==> src/rtl/styler_pkg.sv <==
// Shared types and constants for the scanline styler sequencer.
// No logic; latency and backpressure are defined by the users of these types.
package styler_pkg;

  typedef enum logic [1:0] {
    IDLE  = 2'd0,
    FETCH = 2'd1,
    STYLE = 2'd2,
    OUT   = 2'd3
  } state_t;

  localparam logic [5:0] CTRL_RST = 6'h3C;
  localparam int         ATTR_W   = 25;

endpackage

==> src/rtl/styler_sequencer_if.sv <==
// Font-fetch req/ack and styled-row valid/ready bundle between the sequencer and its neighbours.
// Font side holds req until ack; row side holds valid and data until ready.
interface styler_sequencer_if #(
  parameter int CODE_W = 8
);

  logic              font_req;
  logic [CODE_W+3:0] font_addr;
  logic              font_ack;
  logic [15:0]       font_data;
  logic              out_valid;
  logic [3:0]        out_row;
  logic [15:0]       out_data;
  logic              out_ready;

  modport master (
    output font_req, font_addr, out_valid, out_row, out_data,
    input  font_ack, font_data, out_ready
  );

  modport slave (
    input  font_req, font_addr, out_valid, out_row, out_data,
    output font_ack, font_data, out_ready
  );

endinterface

==> src/rtl/styler_phase_gen.sv <==
// Frame counter and faint/blink/cursor phases; phases follow the counter with no added delay.
// Counter advances on every frame tick regardless of sequencer state; no backpressure.
module styler_phase_gen #(
  parameter int BLINK_BIT  = 4,
  parameter int CURSOR_BIT = 5
) (
  input  logic clk,
  input  logic rst_n,
  input  logic i_frame_tick,
  input  logic i_scan_lsb,
  output logic o_faint,
  output logic o_blink,
  output logic o_cursor
);

  logic [7:0] r_frame_cnt;

  always_ff @(posedge clk or negedge rst_n) begin
    if (!rst_n) begin
      r_frame_cnt <= '0;
    end else if (i_frame_tick) begin
      r_frame_cnt <= r_frame_cnt + 8'd1;
    end
  end

  // Faint alternates by frame and by scanline so it dithers on both axes.
  assign o_faint  = r_frame_cnt[0] ^ i_scan_lsb;
  assign o_blink  = r_frame_cnt[BLINK_BIT];
  assign o_cursor = r_frame_cnt[CURSOR_BIT];

endmodule

==> src/rtl/styler_sequencer.sv <==
// Walks one character cell through the styler row by row: fetch, style, hand off; 3 cycles/row unstalled.
// Font waits stretch FETCH; out_ready low holds the row in OUT and stops the next fetch.
module styler_sequencer
  import styler_pkg::*;
#(
  parameter int ROWS       = 16,
  parameter int CODE_W     = 8,
  parameter int BLINK_BIT  = 4,
  parameter int CURSOR_BIT = 5
) (
  input  logic               clk,
  input  logic               rst_n,
  input  logic               i_frame_tick,
  input  logic               i_start,
  input  logic [CODE_W-1:0]  i_code,
  input  logic [ATTR_W-1:0]  i_attr_in,
  input  logic [5:0]         i_ctrl_in,
  output logic               o_busy,
  output logic               o_done,
  output logic [3:0]         o_sty_scanline,
  output logic [15:0]        o_sty_bitmap,
  output logic [ATTR_W-1:0]  o_sty_attr,
  output logic [5:0]         o_sty_ctrl,
  output logic               o_sty_faint,
  output logic               o_sty_blink,
  output logic               o_sty_cursor,
  input  logic [3:0]         i_sty_scanline_out,
  input  logic [15:0]        i_sty_bitmap_out,
  styler_sequencer_if.master bus
);

  localparam logic [3:0] LAST_ROW = 4'(ROWS - 1);

  state_t             r_state;
  state_t             w_state_nxt;
  logic [CODE_W-1:0]  r_code;
  logic [ATTR_W-1:0]  r_attr;
  logic [5:0]         r_ctrl;
  logic [3:0]         r_scanline;
  logic [15:0]        r_bitmap;
  logic [15:0]        r_out_data;
  logic [3:0]         r_out_row;
  logic               w_font_hs;
  logic               w_out_hs;
  logic               w_last;

  assign w_font_hs = (r_state == FETCH) && bus.font_ack;
  assign w_out_hs  = (r_state == OUT) && bus.out_ready;
  assign w_last    = (r_scanline == LAST_ROW);

  always_ff @(posedge clk or negedge rst_n) begin
    if (!rst_n) begin
      r_state <= IDLE;
    end else begin
      r_state <= w_state_nxt;
    end
  end

  always_comb begin
    w_state_nxt = r_state;
    case (r_state)
      IDLE:    if (i_start) w_state_nxt = FETCH;
      FETCH:   if (bus.font_ack) w_state_nxt = STYLE;
      STYLE:   w_state_nxt = OUT;
      OUT:     if (bus.out_ready) w_state_nxt = w_last ? IDLE : FETCH;
      default: w_state_nxt = IDLE;
    endcase
  end

  always_ff @(posedge clk or negedge rst_n) begin
    if (!rst_n) begin
      r_code     <= '0;
      r_attr     <= '0;
      r_ctrl     <= CTRL_RST;
      r_scanline <= '0;
      r_bitmap   <= '0;
      r_out_data <= '0;
      r_out_row  <= '0;
    end else begin
      if ((r_state == IDLE) && i_start) begin
        r_code     <= i_code;
        r_attr     <= i_attr_in;
        r_ctrl     <= i_ctrl_in;
        r_scanline <= '0;
      end
      if (w_font_hs) begin
        r_bitmap <= bus.font_data;
      end
      // Styler is combinational; its result is sampled at the end of the STYLE cycle.
      if (r_state == STYLE) begin
        r_out_data <= i_sty_bitmap_out;
        r_out_row  <= i_sty_scanline_out;
      end
      if (w_out_hs && !w_last) begin
        r_scanline <= r_scanline + 4'd1;
      end
    end
  end

  styler_phase_gen #(
    .BLINK_BIT  (BLINK_BIT),
    .CURSOR_BIT (CURSOR_BIT)
  ) u_phase (
    .clk          (clk),
    .rst_n        (rst_n),
    .i_frame_tick (i_frame_tick),
    .i_scan_lsb   (r_scanline[0]),
    .o_faint      (o_sty_faint),
    .o_blink      (o_sty_blink),
    .o_cursor     (o_sty_cursor)
  );

  assign o_busy         = (r_state != IDLE);
  assign o_done         = w_out_hs && w_last;
  assign o_sty_scanline = r_scanline;
  assign o_sty_bitmap   = r_bitmap;
  assign o_sty_attr     = r_attr;
  assign o_sty_ctrl     = r_ctrl;

  assign bus.font_req   = (r_state == FETCH);
  assign bus.font_addr  = {r_code, r_scanline};
  assign bus.out_valid  = (r_state == OUT);
  assign bus.out_row    = r_out_row;
  assign bus.out_data   = r_out_data;

endmodule

==> src/flat_wrapper.sv <==
// flat-port wrapper written by rule: the top's interface ports become plain ports
module styler_sequencer_flat import styler_pkg::*;
#(
  parameter int ROWS       = 16,
  parameter int CODE_W     = 8,
  parameter int BLINK_BIT  = 4,
  parameter int CURSOR_BIT = 5
)
  (clk, rst_n, i_frame_tick, i_start, i_code, i_attr_in, i_ctrl_in, o_busy, o_done, o_sty_scanline, o_sty_bitmap, o_sty_attr, o_sty_ctrl, o_sty_faint, o_sty_blink, o_sty_cursor, i_sty_scanline_out, i_sty_bitmap_out, bus_font_req, bus_font_addr, bus_out_valid, bus_out_row, bus_out_data, bus_font_ack, bus_font_data, bus_out_ready);
  styler_sequencer_if #(.CODE_W(CODE_W)) bus_i ();
  input  logic clk;
  input  logic rst_n;
  input  logic i_frame_tick;
  input  logic i_start;
  input  logic [CODE_W-1:0] i_code;
  input  logic [ATTR_W-1:0] i_attr_in;
  input  logic [5:0] i_ctrl_in;
  output logic o_busy;
  output logic o_done;
  output logic [3:0] o_sty_scanline;
  output logic [15:0] o_sty_bitmap;
  output logic [ATTR_W-1:0] o_sty_attr;
  output logic [5:0] o_sty_ctrl;
  output logic o_sty_faint;
  output logic o_sty_blink;
  output logic o_sty_cursor;
  input  logic [3:0] i_sty_scanline_out;
  input  logic [15:0] i_sty_bitmap_out;
  output wire logic [$bits(bus_i.font_req)-1:0] bus_font_req;
  output wire logic [$bits(bus_i.font_addr)-1:0] bus_font_addr;
  output wire logic [$bits(bus_i.out_valid)-1:0] bus_out_valid;
  output wire logic [$bits(bus_i.out_row)-1:0] bus_out_row;
  output wire logic [$bits(bus_i.out_data)-1:0] bus_out_data;
  input wire logic [$bits(bus_i.font_ack)-1:0] bus_font_ack;
  input wire logic [$bits(bus_i.font_data)-1:0] bus_font_data;
  input wire logic [$bits(bus_i.out_ready)-1:0] bus_out_ready;
  assign bus_font_req = bus_i.font_req;
  assign bus_font_addr = bus_i.font_addr;
  assign bus_out_valid = bus_i.out_valid;
  assign bus_out_row = bus_i.out_row;
  assign bus_out_data = bus_i.out_data;
  assign bus_i.font_ack = bus_font_ack;
  assign bus_i.font_data = bus_font_data;
  assign bus_i.out_ready = bus_out_ready;
  styler_sequencer #(.ROWS(ROWS), .CODE_W(CODE_W), .BLINK_BIT(BLINK_BIT), .CURSOR_BIT(CURSOR_BIT)) u_core (.clk(clk), .rst_n(rst_n), .i_frame_tick(i_frame_tick), .i_start(i_start), .i_code(i_code), .i_attr_in(i_attr_in), .i_ctrl_in(i_ctrl_in), .o_busy(o_busy), .o_done(o_done), .o_sty_scanline(o_sty_scanline), .o_sty_bitmap(o_sty_bitmap), .o_sty_attr(o_sty_attr), .o_sty_ctrl(o_sty_ctrl), .o_sty_faint(o_sty_faint), .o_sty_blink(o_sty_blink), .o_sty_cursor(o_sty_cursor), .i_sty_scanline_out(i_sty_scanline_out), .i_sty_bitmap_out(i_sty_bitmap_out), .bus(bus_i));
endmodule
==> config.mk <==
export PLATFORM = ihp-sg13g2
export DESIGN_NAME = styler_sequencer_flat
export DESIGN_NICKNAME = d
export VERILOG_FILES = /design/src/rtl/styler_pkg.sv /design/src/rtl/styler_sequencer_if.sv /design/src/rtl/styler_phase_gen.sv /design/src/rtl/styler_sequencer.sv /design/src/flat_wrapper.sv
export SDC_FILE = /design/constraint.sdc
export NUM_CORES = 1
export LEC_CHECK = 0
export BUFFER_PORTS_ARGS = -buffer_cell sg13g2_buf_2
export CORE_MARGIN = 20
export CORE_UTILIZATION = 43
export DETAILED_ROUTE_END_ITERATION = 8
export PLACE_DENSITY = 0.77
export SETUP_SLACK_MARGIN = 0.5
export SYNTH_ARGS = -nofsm -noshare
export SYNTH_HDL_FRONTEND = slang
export SYNTH_SLANG_ARGS = --single-unit
export TNS_END_PERCENT = 10
==> constraint.sdc <==
create_clock -name clk -period 0.9 [get_ports clk]
set_input_delay 0.045 -clock clk [delete_from_list [all_inputs] [get_ports clk]]
set_output_delay 0.045 -clock clk [all_outputs]
set_load 0.02 [all_outputs]
==> out/metrics.yaml, run 1 <==
route:
  wl_per_cell_um: 33.9
  dr.pass1.iters: 4
  drc_errors: 0
  wirelength_mm: 18.7
  ant_nets: 0
  vias: 2951
  avgViaCountPerCell: 5.35
  drt_iter0_markers: 165
global_route:
  antenna_found_initial: 0
  grt_pass1_vias: 3239
  grt.overflow.total: 0
  grt_max_degree: 17
  grt_use_total: 0.0950
  grt_pass1_wl_mm: 26.8
sta:
  clock_skew_ps: 5.84
  setup_violations: 56
  setup_tns_ps: -1280
  drv_fanout: 1
  period_needed_ps: 1010
  worstMarginPinSlew_ps: 199
  hold_slack_ps: -91.4
  fin_ws_ps: -114
  rsz0062_at_grt: "true"
  period_share: 1.13
  max_freq_mhz: 986
  slew_headroom: 0.921
  report.final.slew_viol_count: 0
  hold_violations: 5
power_and_ir_drop:
  power_density_nw_per_um2: 1740
  ir_worst_vdd_v: 0.0656
  power_leakage_uw: 0.327
final_layout:
  drive_gt1_frac: 0.574
  final_util: 0.830
  syn_to_final_growth_pct: 84.7
  final_net_count: 626
  n_antenna_cell: 0
run:
  maxCapViolCount: 0
synthesis:
  synth_fp_nets: 310
  syn_area_um2: 6400
  ys_seq_area_frac: 0.666
  synthCells: 229
  synth_seq_cells: 87
  syn_area_per_cell_um2: 27.9
  synth-xor-area-share: 0.0182
  synth_mux_area_frac: 0.206
  synth.distinct_cells: 28
  synth_compound_area_frac: 0.0230
  yosysWarnings: 1
  synth_comb_area_leader: "multiplexers"
  synthSimpleGateAreaFrac: 0.0355
setup_path:
  cp_cell_sequence: "nand4_1, buf_2, nor2_2, buf_8"
  crit_type: "flip-flop to primary output"
  critPathMaxFanout: 3
  critPathLaunchType: "flip-flop"
  cp-end-kind: "primary output"
  cp.required_ps: 850
  crit_arrival_ps: 970
  slowest_stage: "dfrbpq_2"
  slowest_delay_ps: 210
die:
  fp.dieH_um: 162
  rows: 31
  nWellTaps: 0
  core_um2: 14200
  start_util: 0.449
  dieWidth_um: 162
  die_area_um2: 26200
  boundaryPins: 171
placed_design:
  dp.final_hpwl_mm: 11.0
  gp_congestion: 0.571
  numPortBuffers: 170
clock_tree:
  insertion_delay_ps: 330
  root_buffer: "buf_4"
  clk_path_buf_depth: 2
  h-tree-depth: 4
  clk_pin_slew_worst_paths_ps: 40
  cts_hold_buf: 76
  clkSinkCount: 87
  cts_tree: "built"
  cts_buffers: 17
worst_hold_path:
  hold_path_class: "input pin to flip-flop"
outcome:
  violations: "negative hold slack, max-fanout violations, negative setup slack"
  status: "finished, violations left"
[cell families after synthesis]
kind of cell | Yosys count
XOR/XNOR | 8
buffers and inverters | 23
multiplexers | 72
flip-flops | 87
AO/OA/AOI/OAI | 15
AND/OR/NAND/NOR | 24
[final timing paths]
kind	end	start	slack, ps	depth (start not counted)
worst max-delay path	o_done	u_core.o_sty_scanline[0]	-110	4
worst min-delay path	u_core.u_phase.r_frame_cnt[0]	i_frame_tick	-90	2
worst max register to register	u_core.r_state[0]	u_core.o_sty_scanline[0]	-70	8
worst min register to register	u_core.u_phase.r_frame_cnt[5]	u_core.u_phase.r_frame_cnt[5]	290	1
max in group asynchronous	u_core.o_sty_attr[4]	rst_n	600	3
min in group asynchronous	u_core.o_sty_bitmap[0]	rst_n	30	2
[cells in the mapped netlist]
| cell | count | area (um^2) |
|---|---|---|
| nor2_1 | 3 | 21.8 |
| a22oi_1 | 1 | 10.8 |
| o21ai_1 | 3 | 27.2 |
| nor3_1 | 1 | 9.07 |
| buf_8 | 3 | 70.8 |
| inv_1 | 8 | 43.5 |
| nor2_2 | 1 | 10.9 |
| mux2_2 | 5 | 99.8 |
| nor2b_1 | 1 | 9.07 |
| nand2_1 | 5 | 36.3 |
| a221oi_1 | 1 | 14.5 |
| nand3_1 | 3 | 27.2 |
| buf_4 | 1 | 14.5 |
| and2_1 | 3 | 27.2 |
| buf_1 | 5 | 36.3 |
| dfrbpq_1 | 87 | 4260 |
| xor2_1 | 3 | 43.5 |
| a21oi_1 | 9 | 81.6 |
| nand4_1 | 2 | 21.8 |
| or3_1 | 1 | 12.7 |
| buf_16 | 3 | 136 |
| mux2_1 | 67 | 1220 |
| xnor2_1 | 5 | 72.6 |
| nand2_2 | 1 | 10.9 |
| and3_1 | 2 | 25.4 |
| and4_1 | 1 | 14.5 |
| a21o_1 | 1 | 12.7 |
| buf_2 | 3 | 27.2 |
[cell type report]
class	count	area, um^2
Timing Repair Buffer	312	5080
Sequential cell	87	4380
Fill cell	406	2410
Multi-Input combinational cell	119	1860
Clock buffer	17	392
Inverter	8	56.2
Clock inverter	9	49.0
[power by group]
group          internal [uW]  switching [uW]
combinational           5910            3060
sequential              8160            1090
clock                   1370            1020
total                  15400            5160
[timing repair]
item / CTS / global route
setup buffers: 21 / 8
pin swaps: 17 / 9
endpoints found under the setup margin: 177 / 180
resized for setup: 184 / 32
cloned: 0 / 0
hold endpoints to repair: 83 / 5
[cell usage in the layout, fill, tap and decap left out, drive strengths merged, types with 3 or more instances in the layout]
cell type    synthesis  layout
and2                 3       3
nor2                 4       4
buf                 15     253
xor2                 3       3
nand3                3       3
dfrbpq              87      87
o21ai                3       3
nand2                6       6
dlygate4sd3          0      75
inv                  8      17
mux2                72      72
xnor2                5       5
a21oi                9       9
[critical path: cells and delay by family, from the launching register on]
family / cells / cell delay [ps]
buf+inv: 2 / 220
simple gates: 2 / 210
flops: 1 / 210
[flip-flops by register name, indices dropped and copies added, names as in the netlist]
signal                      cells
u_core.bus.out_data            16
u_core.bus.out_row              4
u_core.o_sty_attr              25
u_core.o_sty_bitmap            16
u_core.o_sty_ctrl               6
u_core.o_sty_scanline           4
u_core.r_code                   8
u_core.r_state                  2
u_core.u_phase.r_frame_cnt      6
[metrics by stage]
stage	power [uW]	hold slack [ps]	std cells	worst slack (ps)	cell area, um^2
3_3_place_gp	13600	177	421	44.9	8070
5_1_grt	21300	-115	552	-188	11800
4_1_cts	20000	-101	544	-67.7	11500
3_5_place_dp	13700	185	421	11.1	8070
6_report	20600	-91.4	552	-114	11800
2_1_floorplan	11600	117	229	1.58	6430
[routing by layer]
layer / track usage / wire, um
Metal5: 0 / 0
Metal3: 0.127 / 7080
Metal4: 0.000870 / 149
Metal2: 0.270 / 11500
Power figures use the tool's default switching activity.
==> run 2: changes to the inputs <==
--- a/config.mk
+++ b/config.mk
@@ -14,4 +14,5 @@
 export SYNTH_ARGS = -nofsm -noshare
 export SYNTH_HDL_FRONTEND = slang
+export SYNTH_HIERARCHICAL = 1
 export SYNTH_SLANG_ARGS = --single-unit
 export TNS_END_PERCENT = 10
==> constraint.sdc (replaced) <==
create_clock -name clk -period 0.9 [get_ports clk]
set_input_delay 0.045 -clock clk [delete_from_list [all_inputs] [get_ports clk]]
set_output_delay 0.045 -clock clk [all_outputs]
set_load 0.005 [all_outputs]
==> out/metrics.yaml, run 2 <==
outcome:
  status: "finished, violations left"  # unchanged
  violations: "negative hold slack, max-fanout violations, negative setup slack"  # unchanged
placed_design:
  gp_congestion: 0.564  # was 0.571
  numPortBuffers: 170  # unchanged
  post_dp_cell_area_um2: 8020  # was 8070 um^2
  dp.final_hpwl_mm: 11.6  # was 11.0 mm
  pre_cts_ws_ps: 18.9  # was 11.1 ps
sta:
  setup_violations: 11  # was 56
  report.final.slew_viol_count: 0  # unchanged
  worstMarginPinSlew_ps: 236  # was 199 ps
  drv_fanout: 1  # unchanged
  fin_ws_ps: -88.1  # was -114 ps
  rsz0062_at_grt: "true"  # unchanged
  setup_tns_ps: -334  # was -1280 ps
  period_needed_ps: 988  # was 1010 ps
  period_share: 1.10  # was 1.13
  clock_skew_ps: 5.49  # was 5.84 ps
  slew_headroom: 0.906  # was 0.921
  max_freq_mhz: 1010  # was 986 MHz
  hold_violations: 3  # was 5
  hold_slack_ps: -30.9  # was -91.4 ps
setup_path:
  reg2reg_slack_ps: -90  # was -70 ps
  critPathMaxFanout: 3  # unchanged
  slowest_delay_ps: 200  # was 210 ps
  critPathLaunchType: "flip-flop"  # unchanged
  path_delay_family: "buffers and inverters"  # unchanged
  crit_arrival_ps: 1210  # was 970 ps
  cp-end-kind: "flip-flop"  # was primary output
  crit_type: "flip-flop to flip-flop"  # was flip-flop to primary output
  r2r_start: "u_core/r_state[0]"  # was u_core.o_sty_scanline[0]
  worst-path-buf-inv: 6  # was 2
  cp_cell_sequence: "buf_8, nand3_1, nor2_2, buf_1, buf_1, buf_1, buf_1, buf_2, a21oi_2"  # was nand4_1, buf_2, nor2_2, buf_8
  r2r_end: "u_core/r_state[0]"  # was u_core.r_state[0]
  reg2reg_depth: 9  # was 8
  cp.required_ps: 1120  # was 850 ps
  slowest_stage: "dfrbpq_2"  # unchanged
  cp_common_cell: "buf_1"
synthesis:
  yosysTopAreaCellShare: 0.667  # was 0.666
  ys_seq_area_frac: 0.667  # was 0.666
  synth.distinct_cells: 28  # unchanged
  synthCells: 228  # was 229
  syn_area_um2: 6390  # was 6400 um^2
  yosysWarnings: 5  # was 1
  ys_top_cells_by_area: "dfrbpq_1 (67%), mux2_1 (19%), buf_16 (2.1%), mux2_2 (1.6%), a21oi_1 (1.3%)"  # unchanged
  yosysTopAreaCell: "dfrbpq_1"  # unchanged
  synthMostInstantiatedCell: "dfrbpq_1"  # unchanged
  synthTopCellsByCount: "dfrbpq_1 (87), mux2_1 (67), a21oi_1 (9), inv_1 (8)"  # unchanged
  syn_area_per_cell_um2: 28.0  # was 27.9 um^2
  synth_fp_nets: 309  # was 310
  synth_seq_cells: 87  # unchanged
  synth_ff_type: "dfrbpq_1"  # unchanged
final_layout:
  syn_to_final_growth_pct: 67.7  # was 84.7%
  layout_common_cells: "buf_2 (167), dlygate4sd3_1 (77), mux2_1 (67)"  # was buf_8 (107), buf_2 (102), dlygate4sd3_1 (75)
  drive_gt1_frac: 0.541  # was 0.574
  n_antenna_cell: 0  # unchanged
  largest_reg_flops: 25  # unchanged
  mostFrequentLayoutCell: "buf_2"  # was buf_8
  final_area_um2: 10700  # was 11,800 um^2
  final_net_count: 621  # was 626
route:
  dr.pass1.iters: 4  # unchanged
  ant_nets: 0  # unchanged
  wl_per_cell_um: 32.3  # was 33.9 um
  dr_wl_metal3_mm: 6.94  # was 7.08 mm
  metal2_length_mm: 10.4  # was 11.5 mm
  vias: 2923  # was 2,951
  drt_iter0_markers: 127  # was 165
  wirelength_mm: 17.7  # was 18.7 mm
  drc_errors: 0  # unchanged
  metal4_length_um: 318  # was 149 um
  avgViaCountPerCell: 5.34  # was 5.35
global_route:
  grt_pass1_wl_mm: 24.7  # was 26.8 mm
  grt_pass1_vias: 3109  # was 3,239
  antenna_found_initial: 0  # unchanged
  grt_use_total: 0.0873  # was 0.0950
  grt_max_degree: 17  # unchanged
  grt.overflow.total: 0  # unchanged
power_and_ir_drop:
  p_switching_uw: 3620  # was 5160 uW
  seq_power_share: 0.528  # was 0.449
  power_density_nw_per_um2: 1570  # was 1740 nW/um^2
  comb_power_share: 0.330  # was 0.435
  switching_share: 0.215  # was 0.251
  p_int_uw: 13200  # was 15,400 uW
  ir_worst_vdd_v: 0.0418  # was 0.0656 V
  power_leakage_uw: 0.353  # was 0.327 uW
  p_clk_frac: 0.142  # was 0.116
worst_hold_path:
  hold_path_class: "input pin to flip-flop"  # unchanged
  min_to: "u_core/r_state[1]"  # was u_core.u_phase.r_frame_cnt[0]
  hold_depth: 3  # was 2
  hp-start: "bus_out_ready"  # was i_frame_tick
clock_tree:
  cts_buffers: 17  # unchanged
  root_buffer: "buf_4"  # unchanged
  h-tree-depth: 4  # unchanged
  clk_path_buf_depth: 2  # unchanged
  cts_tree: "built"  # unchanged
  clkSinkCount: 87  # unchanged
  clk_pin_slew_worst_paths_ps: 40  # about the same
  insertion_delay_ps: 340  # was 330 ps
die:
  start_util: 0.449  # about the same
  die_area_um2: 26200  # about the same
  dieWidth_um: 162  # about the same
  boundaryPins: 171  # unchanged
  core_um2: 14200  # unchanged
  rows: 31  # unchanged
  nWellTaps: 0  # unchanged
  fp.dieH_um: 162  # about the same
run:
  maxCapViolCount: 0  # unchanged
[run 2: cell types whose count changed in the layout (fill, tap and decap cells not counted), sizes merged]
cell	previous run	this run
buf	253	247
dlygate4sd3	75	77
dlygate4sd2	1	0
[run 2: area by class of cell]
class                           count  area [um^2]
Sequential cell                    87         4360
Clock buffer                       17          392
Clock inverter                      9         49.0
Inverter                            8         50.8
Timing Repair Buffer              307         4010
Fill cell                         508         3510
Multi-Input combinational cell    119         1850
[run 2: power groups by stage]
stage | Sequential [uW] | Combinational [uW] | Clock, uW
floorplan | 8530 | 1970 | 0
global placement | 8560 | 3950 | 0
detailed placement | 8590 | 4060 | 0
CTS | 8640 | 4890 | 2420
global route | 9010 | 5920 | 2560
finish | 8880 | 5550 | 2380
[run 2: timing repair]
action | 4_1_cts | 5_1_grt
pin swaps | 18 | 12
hold endpoints to repair | 82 | 7
gates resized for setup | 58 | 69
setup endpoints to repair | 191 | 177
hold buffers | 75 | 2
setup buffers | 19 | 7
[run 2: worst register-to-register path: cells and delay by family, from the launching register on]
family | cells | stage delay (ps)
compound gates | 1 | 30
flops | 1 | 200
simple gates | 2 | 220
buf+inv | 6 | 430
[run 2: cell families after synthesis]
family	count (synthesis)	share of synthesized area
AO/OA/AOI/OAI	15	0.0230
XOR/XNOR	8	0.0182
buffers and inverters	22	0.0503
flip-flops	87	0.667
multiplexers	72	0.206
AND/OR/NAND/NOR	24	0.0355
[run 2: per-stage QoR]
stage	power (uW)	utilization	std cells
finish	16800	0.753	547
global route	17500	0.753	547
CTS	16000	0.716	538
detailed placement	12700	0.563	418
global placement	12500	0.562	416
floorplan	10500	-	228
[run 2: worst max path at each step]
stage                             startpoint                       to  cells past startpoint
floorplan                  u_core/r_state[0]     u_core/o_sty_attr[0]                      6
global placement           u_core/r_state[1]     u_core/o_sty_ctrl[2]                      4
detailed placement         u_core/r_state[0]  u_core/o_sty_bitmap[12]                      4
CTS                 u_core/o_sty_scanline[1]                   o_done                      3
global route               u_core/r_state[0]                   o_done                      4
finish                     u_core/r_state[0]        u_core/r_state[0]                      9
[run 2: routing by layer]
metal,vias up,part of all wire,GRT usage
Metal5,-,0,0
Metal4,0,0.018,0
Metal3,49,0.39,0.122
Metal2,1385,0.59,0.242
Metal1,1489,-,-
==> run 3: changes to the inputs <==
- CORE_MARGIN: 20 -> not set
- GPL_ROUTABILITY_DRIVEN: not set -> 0
- RECOVER_POWER: not set -> 50
==> out/metrics.yaml, run 3 (synthesis results as in run 2) <==
placed_design:
  dp.final_hpwl_mm: 11.2  # was 11.6 mm
  numPortBuffers: 170  # unchanged
sta:
  drv_fanout: 1  # unchanged
  hold_violations: 5  # was 3
  max_freq_mhz: 1020  # was 1010 MHz
  worstMarginPinSlew_ps: 228  # was 236 ps
  hold_slack_ps: -117  # was -30.9 ps
  report.final.slew_viol_count: 0  # unchanged
  fin_ws_ps: -79.7  # was -88.1 ps
  slew_headroom: 0.909  # was 0.906
  rsz0062_at_grt: "true"  # unchanged
  setup_violations: 52  # was 11
  period_needed_ps: 980  # was 988 ps
  period_share: 1.09  # was 1.10
  clock_skew_ps: 2.98  # was 5.49 ps
  setup_tns_ps: -2340  # was -334 ps
final_layout:
  drive_gt1_frac: 0.525  # was 0.541
  mostFrequentLayoutCell: "buf_2"  # unchanged
  fillers: 526  # was 508
  n_antenna_cell: 0  # unchanged
  largest_reg_flops: 25  # unchanged
  final_net_count: 625  # was 621
  syn_to_final_growth_pct: 65.3  # was 67.7%
  layout_common_cells: "buf_2 (165), dlygate4sd3_1 (75), mux2_1 (67)"  # was buf_2 (167), dlygate4sd3_1 (77), mux2_1 (67)
global_route:
  grt_use_total: 0.0919  # was 0.0873
  grt_pass1_vias: 3198  # was 3,109
  antenna_found_initial: 0  # unchanged
  grt_max_degree: 17  # unchanged
  grt_pass1_wl_mm: 24.7  # about the same
  grt.overflow.total: 0  # unchanged
power_and_ir_drop:
  power.total_uw: 16800  # about the same
  ir_worst_vdd_v: 0.0170  # was 0.0418 V
  power_density_nw_per_um2: 1590  # was 1570 nW/um^2
  power_leakage_uw: 0.358  # was 0.353 uW
die:
  nWellTaps: 0  # unchanged
  core_um2: 14200  # unchanged
  die_area_um2: 24600  # was 26,200 um^2
  fp.dieH_um: 157  # was 162 um
  rows: 31  # unchanged
  start_util: 0.449  # unchanged
  dieWidth_um: 157  # was 162 um
  boundaryPins: 171  # unchanged
clock_tree:
  clk_pin_slew_worst_paths_ps: 40  # about the same
  clkSinkCount: 87  # unchanged
  insertion_delay_ps: 330  # was 340 ps
  clk_path_buf_depth: 2  # unchanged
  cts_hold_buf: 75  # unchanged
  cts_tree: "built"  # unchanged
  cts_buffers: 17  # unchanged
  h-tree-depth: 4  # unchanged
  root_buffer: "buf_4"  # unchanged
route:
  dr.pass1.iters: 4  # unchanged
  wl_per_cell_um: 31.3  # was 32.3 um
  vias: 2969  # was 2,923
  wirelength_mm: 17.2  # was 17.7 mm
  avgViaCountPerCell: 5.39  # was 5.34
  ant_nets: 0  # unchanged
  drc_errors: 0  # unchanged
  drt_iter0_markers: 159  # was 127
outcome:
  violations: "negative hold slack, max-fanout violations, negative setup slack"  # unchanged
  status: "finished, violations left"  # unchanged
setup_path:
  cp.required_ps: 850  # was 1120 ps
  critPathLaunchType: "flip-flop"  # unchanged
  crit_type: "flip-flop to primary output"  # was flip-flop to flip-flop
  cp-end-kind: "primary output"  # was flip-flop
  critPathMaxFanout: 3  # unchanged
  reg2reg_depth: 6  # was 9
  crit_arrival_ps: 930  # was 1210 ps
worst_hold_path:
  hold_depth: 2  # was 3
  hold_path_class: "input pin to flip-flop"  # unchanged
run:
  maxCapViolCount: 0  # unchanged
run 3: cell types whose count changed in the layout (fill, tap and decap cells not counted), sizes merged:
cell,before,now
buf,247,253
dlygate4sd3,77,75
run 3: critical path, stage by stage (launching register included):
cell and delay, ps:
dfrbpq_2 210, nand4_1 180, nor2_2 110, buf_2 100
run 3: path summary, 6_finish.rpt:
path                            slack [ps]                          start                            end
worst max register to register         -70              u_core/r_state[0]               u_core/r_code[0]
max in group asynchronous              120                          rst_n               u_core/r_code[3]
worst min-delay path                  -120                   i_frame_tick  u_core/u_phase/r_frame_cnt[0]
min in group asynchronous               40                          rst_n           u_core/o_sty_attr[7]
worst min register to register         280  u_core/u_phase/r_frame_cnt[2]  u_core/u_phase/r_frame_cnt[2]
worst max-delay path                   -80       u_core/o_sty_scanline[3]                         o_done
run 3: area by class of cell:
type,count,area (um^2),share of cell area
Clock inverter,9,49.0,0.00464
Timing Repair Buffer,311,3870,0.366
Multi-Input combinational cell,119,1840,0.174
Sequential cell,87,4360,0.413
Inverter,8,54.4,0.00515
Clock buffer,17,392,0.0371
run 3: report_power, final:
group | switching (uW) | total, uW | internal, uW
registers | 765 | 8860 | 8100
logic | 1840 | 5510 | 3670
clock network | 1010 | 2380 | 1370
total | 3620 | 16800 | 13100
run 3: per-stage QoR:
step           instances  utilization  area [um^2]  setup WS, ps
2_1_floorplan        228            -         6390          22.3
3_3_place_gp         421        0.570         8110          16.7
3_5_place_dp         421        0.570         8110         -20.1
4_1_cts              545        0.730        10400         -58.7
5_1_grt              551        0.742        10600          -145
6_report             551        0.742        10600         -79.7
run 3: layer usage:
metal	global-route usage	up-vias	wire length [um]
Metal1	-	1499	-
Metal2	0.251	1407	10100
Metal3	0.129	59	6790
Metal4	0.00148	4	299
Metal5	0	-	6
run 3: timing repair:
action | CTS | global route
setup buffers | 23 | 6
hold endpoints to repair | 86 | 11
resized for setup | 65 | 60
endpoints found under the setup margin | 177 | 177
pin swaps | 11 | 13
